[config.mk]
export PLATFORM = ihp-sg13g2
export DESIGN_NAME = pow_arbiter
export DESIGN_NICKNAME = d
export VERILOG_FILES = /design/src/rtl/pow_pkg.sv /design/src/rtl/pow_engine.sv /design/src/rtl/pow_arbiter.sv
export SDC_FILE = /design/constraint.sdc
export NUM_CORES = 2
export LEC_CHECK = 0
export ABC_AREA = 0
export BUFFER_PORTS_ARGS = -buffer_cell sg13g2_buf_2
export CAP_MARGIN = 0
export CORE_MARGIN = 22
export CORE_UTILIZATION = 68
export CTS_CLUSTER_DIAMETER = 150
export DETAILED_ROUTE_END_ITERATION = 16
export PLACE_DENSITY = 0.85
export SLEW_MARGIN = 20
export SYNTH_ARGS = -nofsm -noshare
export SYNTH_HDL_FRONTEND = slang
export SYNTH_SLANG_ARGS = --single-unit
[constraint.sdc]
create_clock -name clk -period 8.35 [get_ports clk]
set_input_delay 0 -clock clk [delete_from_list [all_inputs] [get_ports clk]]
set_output_delay 0 -clock clk [all_outputs]
set_load 0.1 [all_outputs]
[src/rtl/pow_pkg.sv]
`default_nettype none
// ============================================================================
// Module      : pow_pkg
// Description : Shared constants for the pow_arbiter slice: default operand
//               width and the state encodings of the arbiter and the engine.
// Revision    : 1.0 - initial release
// ============================================================================
package pow_pkg;

    // Default operand/result width.
    localparam int unsigned C_W_DEFAULT = 32;

    // Arbiter state encoding.
    typedef logic [1:0] arb_state_t;
    localparam arb_state_t C_ARB_IDLE  = 2'd0;
    localparam arb_state_t C_ARB_GRANT = 2'd1;
    localparam arb_state_t C_ARB_RUN   = 2'd2;
    localparam arb_state_t C_ARB_DONE  = 2'd3;

    // Engine state encoding.
    typedef logic [1:0] eng_state_t;
    localparam eng_state_t C_ENG_IDLE = 2'd0;
    localparam eng_state_t C_ENG_RUN  = 2'd1;
    localparam eng_state_t C_ENG_DONE = 2'd2;

endpackage
`default_nettype wire

[src/rtl/pow_engine.sv]
`default_nettype none
// ============================================================================
// Module      : pow_engine
// Description : Modular exponentiation base^exp mod 2^W using right-to-left
//               square-and-multiply, one exponent bit per cycle. Operands are
//               loaded on start; done pulses for one cycle with result valid.
// Revision    : 1.0 - initial release
// ============================================================================
module pow_engine
    import pow_pkg::*;
#(
    parameter int W = C_W_DEFAULT
) (
    input  logic         clk,
    input  logic         rst,
    input  logic         start,
    input  logic [W-1:0] base,
    input  logic [W-1:0] exp,
    output logic         done,
    output logic [W-1:0] result
);

    eng_state_t   r_state;
    eng_state_t   w_state_nxt;
    logic [W-1:0] r_acc;   // running product of selected powers
    logic [W-1:0] r_sq;    // base^(2^k) for the current bit k
    logic [W-1:0] r_exp;   // remaining exponent bits, consumed LSB first

    // State register.
    always_ff @(posedge clk) begin
        if (rst) begin
            r_state <= C_ENG_IDLE;
        end else begin
            r_state <= w_state_nxt;
        end
    end

    // Next-state logic: run until every exponent bit is consumed, then report.
    always_comb begin
        w_state_nxt = r_state;
        done        = 1'b0;
        case (r_state)
            C_ENG_IDLE: begin
                if (start) begin
                    w_state_nxt = C_ENG_RUN;
                end
            end
            C_ENG_RUN: begin
                if (r_exp == '0) begin
                    w_state_nxt = C_ENG_DONE;
                end
            end
            C_ENG_DONE: begin
                done        = 1'b1;
                w_state_nxt = C_ENG_IDLE;
            end
            default: begin
                w_state_nxt = C_ENG_IDLE;
            end
        endcase
    end

    // Datapath: load on start, then one square-and-multiply step per cycle.
    // Products are assigned to W-bit registers, so only the low W bits survive.
    always_ff @(posedge clk) begin
        if (rst) begin
            r_acc <= '0;
            r_sq  <= '0;
            r_exp <= '0;
        end else if (r_state == C_ENG_IDLE && start) begin
            r_acc <= W'(1);
            r_sq  <= base;
            r_exp <= exp;
        end else if (r_state == C_ENG_RUN && r_exp != '0) begin
            if (r_exp[0]) begin
                r_acc <= r_acc * r_sq;
            end
            r_sq  <= r_sq * r_sq;
            r_exp <= r_exp >> 1;
        end
    end

    assign result = r_acc;

endmodule
`default_nettype wire

[src/rtl/pow_arbiter.sv]
`default_nettype none
// ============================================================================
// Module      : pow_arbiter
// Description : Round-robin arbiter sharing one pow_engine between two
//               requesters. IDLE -> GRANT -> RUN -> DONE, operands latched in
//               GRANT, one-cycle done pulse to the served requester.
// Revision    : 1.0 - initial release
// ============================================================================
module pow_arbiter
    import pow_pkg::*;
#(
    parameter int W = C_W_DEFAULT
) (
    input  logic         clk,
    input  logic         rst,
    input  logic         req0,
    input  logic         req1,
    input  logic [W-1:0] base0,
    input  logic [W-1:0] base1,
    input  logic [W-1:0] exp0,
    input  logic [W-1:0] exp1,
    output logic         gnt0,
    output logic         gnt1,
    output logic         done0,
    output logic         done1,
    output logic [W-1:0] res,
    output logic         busy
);

    arb_state_t   r_state;
    arb_state_t   w_state_nxt;
    logic         w_pick;      // port that would win if arbitration happened now
    logic         r_winner;    // port owning the engine (0 or 1)
    logic         r_last;      // port served most recently
    logic [W-1:0] r_base;
    logic [W-1:0] r_exp;
    logic         r_start;
    logic [W-1:0] r_res;
    logic         w_eng_done;
    logic [W-1:0] w_eng_result;

    // On a tie the port not served last wins; a lone request always wins.
    assign w_pick = (req0 && req1) ? ~r_last : req1;

    // State register.
    always_ff @(posedge clk) begin
        if (rst) begin
            r_state <= C_ARB_IDLE;
        end else begin
            r_state <= w_state_nxt;
        end
    end

    // Next-state logic for the arbitration sequence.
    always_comb begin
        w_state_nxt = r_state;
        case (r_state)
            C_ARB_IDLE: begin
                if (req0 || req1) begin
                    w_state_nxt = C_ARB_GRANT;
                end
            end
            C_ARB_GRANT: begin
                w_state_nxt = C_ARB_RUN;
            end
            C_ARB_RUN: begin
                if (w_eng_done) begin
                    w_state_nxt = C_ARB_DONE;
                end
            end
            C_ARB_DONE: begin
                w_state_nxt = C_ARB_IDLE;
            end
            default: begin
                w_state_nxt = C_ARB_IDLE;
            end
        endcase
    end

    // Winner, operand capture, engine start, result capture and RR pointer.
    // start is registered so the engine sees the already-latched operands.
    always_ff @(posedge clk) begin
        if (rst) begin
            r_winner <= 1'b0;
            r_last   <= 1'b1;
            r_base   <= '0;
            r_exp    <= '0;
            r_start  <= 1'b0;
            r_res    <= '0;
        end else begin
            r_start <= (r_state == C_ARB_GRANT);
            if (r_state == C_ARB_IDLE && (req0 || req1)) begin
                r_winner <= w_pick;
            end
            if (r_state == C_ARB_GRANT) begin
                r_base <= r_winner ? base1 : base0;
                r_exp  <= r_winner ? exp1  : exp0;
            end
            if (r_state == C_ARB_RUN && w_eng_done) begin
                r_res <= w_eng_result;
            end
            if (r_state == C_ARB_DONE) begin
                r_last <= r_winner;
            end
        end
    end

    pow_engine #(
        .W (W)
    ) u_engine (
        .clk    (clk),
        .rst    (rst),
        .start  (r_start),
        .base   (r_base),
        .exp    (r_exp),
        .done   (w_eng_done),
        .result (w_eng_result)
    );

    assign busy  = (r_state != C_ARB_IDLE);
    assign gnt0  = busy && !r_winner;
    assign gnt1  = busy &&  r_winner;
    assign done0 = (r_state == C_ARB_DONE) && !r_winner;
    assign done1 = (r_state == C_ARB_DONE) &&  r_winner;
    assign res   = (r_state == C_ARB_DONE) ? r_res : '0;

endmodule
`default_nettype wire

=== Word level (Yosys, flattened, before mapping) ===
Index checks and enable logic that the tools add are counted.

* Bits of input ports: 132
* Flip-flop bits (word level): 199
* Logic and storage cells: 65

* Multiply operators: 2
* Equal/unequal tests: 9
* Muxes and demuxes: 18
* Reductions and logical operators: 23
* Bitwise logic cells: 1

{| class="wikitable"
|+ Operator list
! cell !! count
|-
| $mux 32 || 7
|-
| $mul 32x32->32 || 2
|-
| $logic_not 32->1 || 1
|-
| $reduce_bool 32->1 || 1
|-
| $logic_and 1x1->1 || 9
|-
| $mux 2 || 4
|-
| $pmux 2 s4 || 1
|-
| $reduce_and 2->1 || 4
|-
| $eq 2x2->1 const B || 3
|-
| $reduce_bool 2->1 || 3
|-
| $mux 1 || 5
|-
| $eq 2x1->1 const B || 2
|-
| $logic_not 2->1 || 2
|-
| $ne 2x1->1 const B || 2
|-
| $ne 2x2->1 const B || 2
|-
| $pmux 2 s2 || 1
|-
| $reduce_or 2->1 || 1
|-
| $logic_not 1->1 || 1
|-
| $logic_or 1x1->1 || 1
|-
| $not 1->1 || 1
|}

=== Depth between registers and ports, before layout ===
* Depth after elaboration: 4
* Depth in mapped cells: 44

=== Modules after synthesis ===
A second synthesis with hierarchy kept.

* Cells, all modules: 8369
* Area total of the unflattened synthesis: 94997.3 µm²

{| class="wikitable"
|+ Modules (own cells, without submodules)
! module !! cells each !! instances !! area each (µm²)
|-
| pow_engine || 7840 || 1 || 85649.5
|-
| pow_arbiter || 529 || 1 || 9347.8
|}

=== Least setup slack after synthesis ===
No wires, ideal clock.

* Path type: register to register
* From: register u_engine.r_sq[5]
* To: register u_engine.r_acc[31] (netlist: u_engine.result[31])
* Library setup time: 0.122 ns
* Path buffers: 11
* Cell stages (with the launch flop): 42
* Arrival: 4.414 ns
* Path slack: 3.815 ns
* Path through: dfrbpq_1 > buf_16 > buf_8 > buf_4 > nand2_1 > xnor2_1 > xnor2_1 > xor2_1 > buf_1 > mux2_1 > a21o_1 > nor4_1 > buf_1 > nand2_1 > and2_1 > buf_1 > nand2b_1 > xnor2_1 > [6 not listed] > a221oi_1 > o21ai_1 > o21ai_1 > buf_4 > o21ai_1 > a21o_1 > buf_4 > a221oi_1 > buf_2 > o21ai_1 > a21o_1 > buf_4 > o21ai_1 > a21oi_2 > o21ai_1 > a21oi_1 > xnor2_1 > a21oi_2

* Word-level cells in the longest chain between the ends: 1

{| class="wikitable"
|+ Ends and longest elaborated chain
! what !! line !! source
|-
| start: declaration || pow_engine.sv:26 || <nowiki>logic [W-1:0] r_sq;</nowiki>
|-
| start signal: assignment || pow_engine.sv:72 || <nowiki>r_sq <= base;</nowiki>
|-
| start signal: assignment || pow_engine.sv:78 || <nowiki>r_sq <= r_sq * r_sq;</nowiki>
|-
| $mul 32x32->32 || pow_engine.sv:76 || <nowiki>r_acc <= r_acc * r_sq;</nowiki>
|-
| end signal: assignment || pow_engine.sv:76 ||
|-
| end: declaration || pow_engine.sv:25 || <nowiki>logic [W-1:0] r_acc;</nowiki>
|}

No other way between the ends.
A chain may end at the register's enable or synchronous reset.

=== Worst setup path after layout ===
* From: register u_engine.r_sq[4]
* To: register u_engine.r_sq[31]

* Word-level cells in the longest chain between the ends: 3

{| class="wikitable"
|+ Ends and longest elaborated chain
! what !! line !! source
|-
| $mul 32x32->32 || pow_engine.sv:78 ||
|-
| $mux 32 || pow_engine.sv:74 || <nowiki>end else if (r_state == C_ENG_RUN && r_exp != '0) begin</nowiki>
|-
| $mux 32 || pow_engine.sv:70 || <nowiki>end else if (r_state == C_ENG_IDLE && start) begin</nowiki>
|}

No other way between the ends. The select of a mux whose other input is x is not followed.

==> out/results.md <==
| Item | Value | Unit |
|---|---|---|
| Total CTS buffers | 49 | - |
| Compound-cell area share of the yosys netlist | 18.0 | % |
| Detailed placement HPWL | 171000 | um |
| Skew-Pair Late Insertion Delay | 0.32 | ns |
| Multiplexer fraction of the synthesized cell area | 1.47 | % |
| Count of vias placed by the detailed router | 55226 | - |
| DRC violations left | 0 | - |
| Initial drt markers | 4465 | - |
| Critical path buffers and inverters | 3 | - |
| Slew margin rel. | 75.8 | % |
| Failing checks | max-fanout violations | - |
| Area delta synth->final | 1.58 | % |
| Aggregate global routing overflow | 0 | - |
| Most used cell, CP | sg13g2_o21ai_1 | - |
| Sequential cell area fraction in the yosys report | 10.6 | % |
| Clock edge transition at the registers on the reported setup and hold paths | 0.03 | ns |
| Static leakage | 3010 | nW |
| Number of max-fanout violations in the final report | 2 | - |
| Die boundary height | 411 | um |
| Count of port buffers added during placement | 168 | - |
| Length of routed Metal3 wiring | 89100 | um |
| WL Metal2 | 103000 | um |
| Xor and xnor area share after synthesis | 28.3 | % |
| Number of setup violations in the final report | 0 | - |
| Largest delay contributor family on the critical path | compound AO/OA/AOI/OAI gates | - |
| Area share of and/or/nand/nor cells after synthesis | 30.1 | % |
| NumNets Final | 8508 | - |
| Most common cell after layout, fill and taps aside | sg13g2_nand2_1 | - |
| Dominant combinational cell family by area after synthesis | simple AND/OR/NAND/NOR gates | - |
| Area of the placeable core | 133000 | um2 |
| Buffers from clock root to sink, at most | 3 | - |
| Tap cell count | 0 | - |
| Clock network power share | 43.5 | % |
| Crit share post-route | 75.0 | % |
| Crit Path Max Fanout | 8 | - |
| Slowest Stage Delay on Critical Path | 0.52 | ns |
| Switching share of total power | 21.7 | % |
| Slowest stage cell on the critical path | sg13g2_a221oi_1 | - |
| Most frequent cells in the layout | sg13g2_nand2_1, sg13g2_xnor2_1, sg13g2_nor2_1 | - |
| Number of antenna violations at the first check in global routing | 0 | - |
| GP Congestion | 0.548 | - |
| Detailed-route vias per instance | 6.59 | - |
| Gates resized, CTS repair | 0 | - |
| Top Ports | 169 | - |
| Share of power burned in combinational logic | 10.6 | % |
| Areal power density over the cells | 31.7 | nW/um2 |
| Mapped Area | 91700 | um2 |
| Post-CTS setup buffer count | 0 | - |
| Wirelength per Cell | 26.4 | um |
| Final wirelength | 221000 | um |
| Layout filler cell count | 6688 | - |
| Overall Global Routing Usage | 16.3 | % |
| Worst hold path type | in -> reg | - |
| Outcome | finished with violations | - |
| Total power of the final layout | 2.96 | mW |
| Count of state elements after synthesis | 199 | - |
| Setup clock skew after layout | 0.0368 | ns |
| Nature of the critical path startpoint | register | - |
| Setup repair after global routing missed its margin | no | - |
| H-tree lvl count | 5 | - |
| Horiz. Die Dim | 411 | um |
| PnR worst setup slack | 2.09 | ns |
| Synthesized instance count | 8250 | - |
| Number of detailed-routing iterations run before antenna repair | 8 | - |
| Number of clock sinks | 199 | - |
| Internal power summed over all cells | 2.31 | mW |
| Period minus WS final | 6.26 | ns |
| Sum of negative setup slack | 0 | ns |
| Worst slack after detailed placement | 2.33 | ns |
| Global-route wire length before repair | 338000 | um |
| CP Class | reg -> reg | - |
| Final slew viol count | 0 | - |
| Maximum number of pins on one net before global-route repair | 17 | - |
| Nature of the critical path endpoint | register | - |
| Synthesized area per cell | 11.1 | um2 |
| Initial standard-cell utilization of the core | 68.8 | % |
| Top_reg_cell synth | sg13g2_dfrbpq_1 | - |
| Final ANT Viol Nets | 0 | - |
| Maximum frequency from static timing analysis | 0.160 | GHz |
| Die footprint | 169000 | um2 |
| Part of the power in registers | 45.9 | % |
| Clock root buffer | sg13g2_buf_16 | - |
| Required time at the worst-slack endpoint | 8.52 | ns |
| Worst path arrival time | 6.43 | ns |
| Routed length on Metal4 | 28200 | um |
| Least-Margin Pin Slew | 0.607 | ns |
| Power dissipated by switching net loads | 641 | uW |
| CTS tree | done | - |
| Share of layout cells above drive strength 1 | 3.04 | % |
| Site Rows | 96 | - |
| Maximum ir drop on the vdd rail | 0.00220 | V |
| Number of maximum-capacitance violations | 0 | - |
| Worst-case register-to-register setup slack | 2.09 | ns |
| Via count of the first global-routing pass | 50148 | - |
| Cell variety after synth | 39 | - |
| Yosys warns | 1 | - |
| Number of hold violations in the final report | 0 | - |
==> metal layers <==
layer | vias up | GRT usage [%] | share of wire (%)
Metal2 | 24742 | 40.6 | 46
Metal5 | - | 0.189 | 0.58
Metal1 | 26709 | - | -
Metal4 | 110 | 2.81 | 13
Metal3 | 3665 | 23.5 | 40
==> worst min-delay path, stage by stage <==
cell	delay [ns]
sg13g2_buf_2	0.06
sg13g2_nand2b_1	0.04
sg13g2_a21oi_1	0.08
sg13g2_a21oi_1	0.06
sg13g2_nor2_1	0.04
==> state kept, by name (all words and copies together), names as in the netlist <==
register	cells
r_start	1
r_base	32
u_engine.r_sq	32
u_engine.r_state	2
r_last	1
r_winner	1
r_state	2
u_engine.r_exp	32
r_exp	32
r_res	32
u_engine.result	32
==> metrics by stage <==
| step | utilization [%] | hold WS [ns] | cells | area (um2) |
|---|---|---|---|---|
| 5_1_grt | 69.9 | 0.0160 | 8381 | 93200 |
| 3_3_place_gp | 66.7 | 0.204 | 8199 | 88900 |
| 2_1_floorplan | - | 0.128 | 8448 | 93200 |
| 3_5_place_dp | 66.7 | 0.216 | 8199 | 88900 |
| 6_report | 69.9 | 0.0277 | 8383 | 93200 |
| 4_1_cts | 69.9 | 0.00321 | 8381 | 93200 |
==> cell usage after synthesis (17+ instances only) <==
cell type	count	area, um2
sg13g2_nand2_1	1446	10500
sg13g2_xnor2_1	1324	19200
sg13g2_nor2_1	717	5200
sg13g2_a21oi_1	677	6140
sg13g2_o21ai_1	671	6090
sg13g2_buf_1	626	4540
sg13g2_xor2_1	467	6780
sg13g2_and2_1	274	2490
sg13g2_dfrbpq_1	199	9750
sg13g2_nand2b_1	197	1790
sg13g2_or2_1	186	1690
sg13g2_inv_1	159	865
sg13g2_a21o_1	145	1840
sg13g2_a22oi_1	142	1540
sg13g2_nand3_1	129	1170
sg13g2_buf_2	126	1140
sg13g2_nand4_1	103	1120
sg13g2_nor2b_1	97	880
sg13g2_buf_8	85	2000
sg13g2_nor3_1	83	753
sg13g2_buf_4	76	1100
sg13g2_mux2_1	72	1310
sg13g2_a221oi_1	57	827
sg13g2_and3_1	36	457
sg13g2_nand3b_1	34	432
sg13g2_nor4_1	29	316
sg13g2_or3_1	21	267
sg13g2_buf_16	17	771
==> cells by family (layout without fill, tap and decap cells) <==
logic type | after synthesis | after routing
other | 1 | 201
and+or+nand+nor | 3396 | 3396
buffers and inverters | 1091 | 1024
AOI/OAI and AO/OA | 1699 | 1699
muxes | 73 | 73
xor gates and xnor gates | 1791 | 1791
DFF | 199 | 199
==> power by group through the flow <==
stage	logic [mW]	registers, mW	clock network, mW
floorplan	0.180	1.35	0
global placement	0.236	1.37	0
detailed placement	0.242	1.37	0
CTS	0.291	1.36	1.26
global route	0.337	1.36	1.32
finish	0.315	1.36	1.29
==> worst paths after layout <==
kind,startpoint,to,cells after the start
hold reg to reg,r_exp[8],u_engine.r_exp[8],2
setup reg to reg,u_engine.r_sq[4],u_engine.r_sq[31],33
hold / removal,base0[22],r_base[22],5
setup / recovery,u_engine.r_sq[4],u_engine.r_sq[31],33
==> cell type report <==
type	count	area [um2]	area share (%)
multi-input combinational	6959	71500	76.8
sequential	199	9750	10.5
timing repair buffer	807	7300	7.84
clock buffer	49	2220	2.39
tie	199	1440	1.55
inverter	161	880	0.944
clock inverter	7	38.1	0.0409
antenna	2	10.9	0.0117
==> timing repair <==
action                                  in CTS  in global routing
hold buffers                               126                  0
hold endpoints to repair                    65                  0
endpoints found under the setup margin       0                  0
No activity file was read; power rests on OpenSTA's default activity.
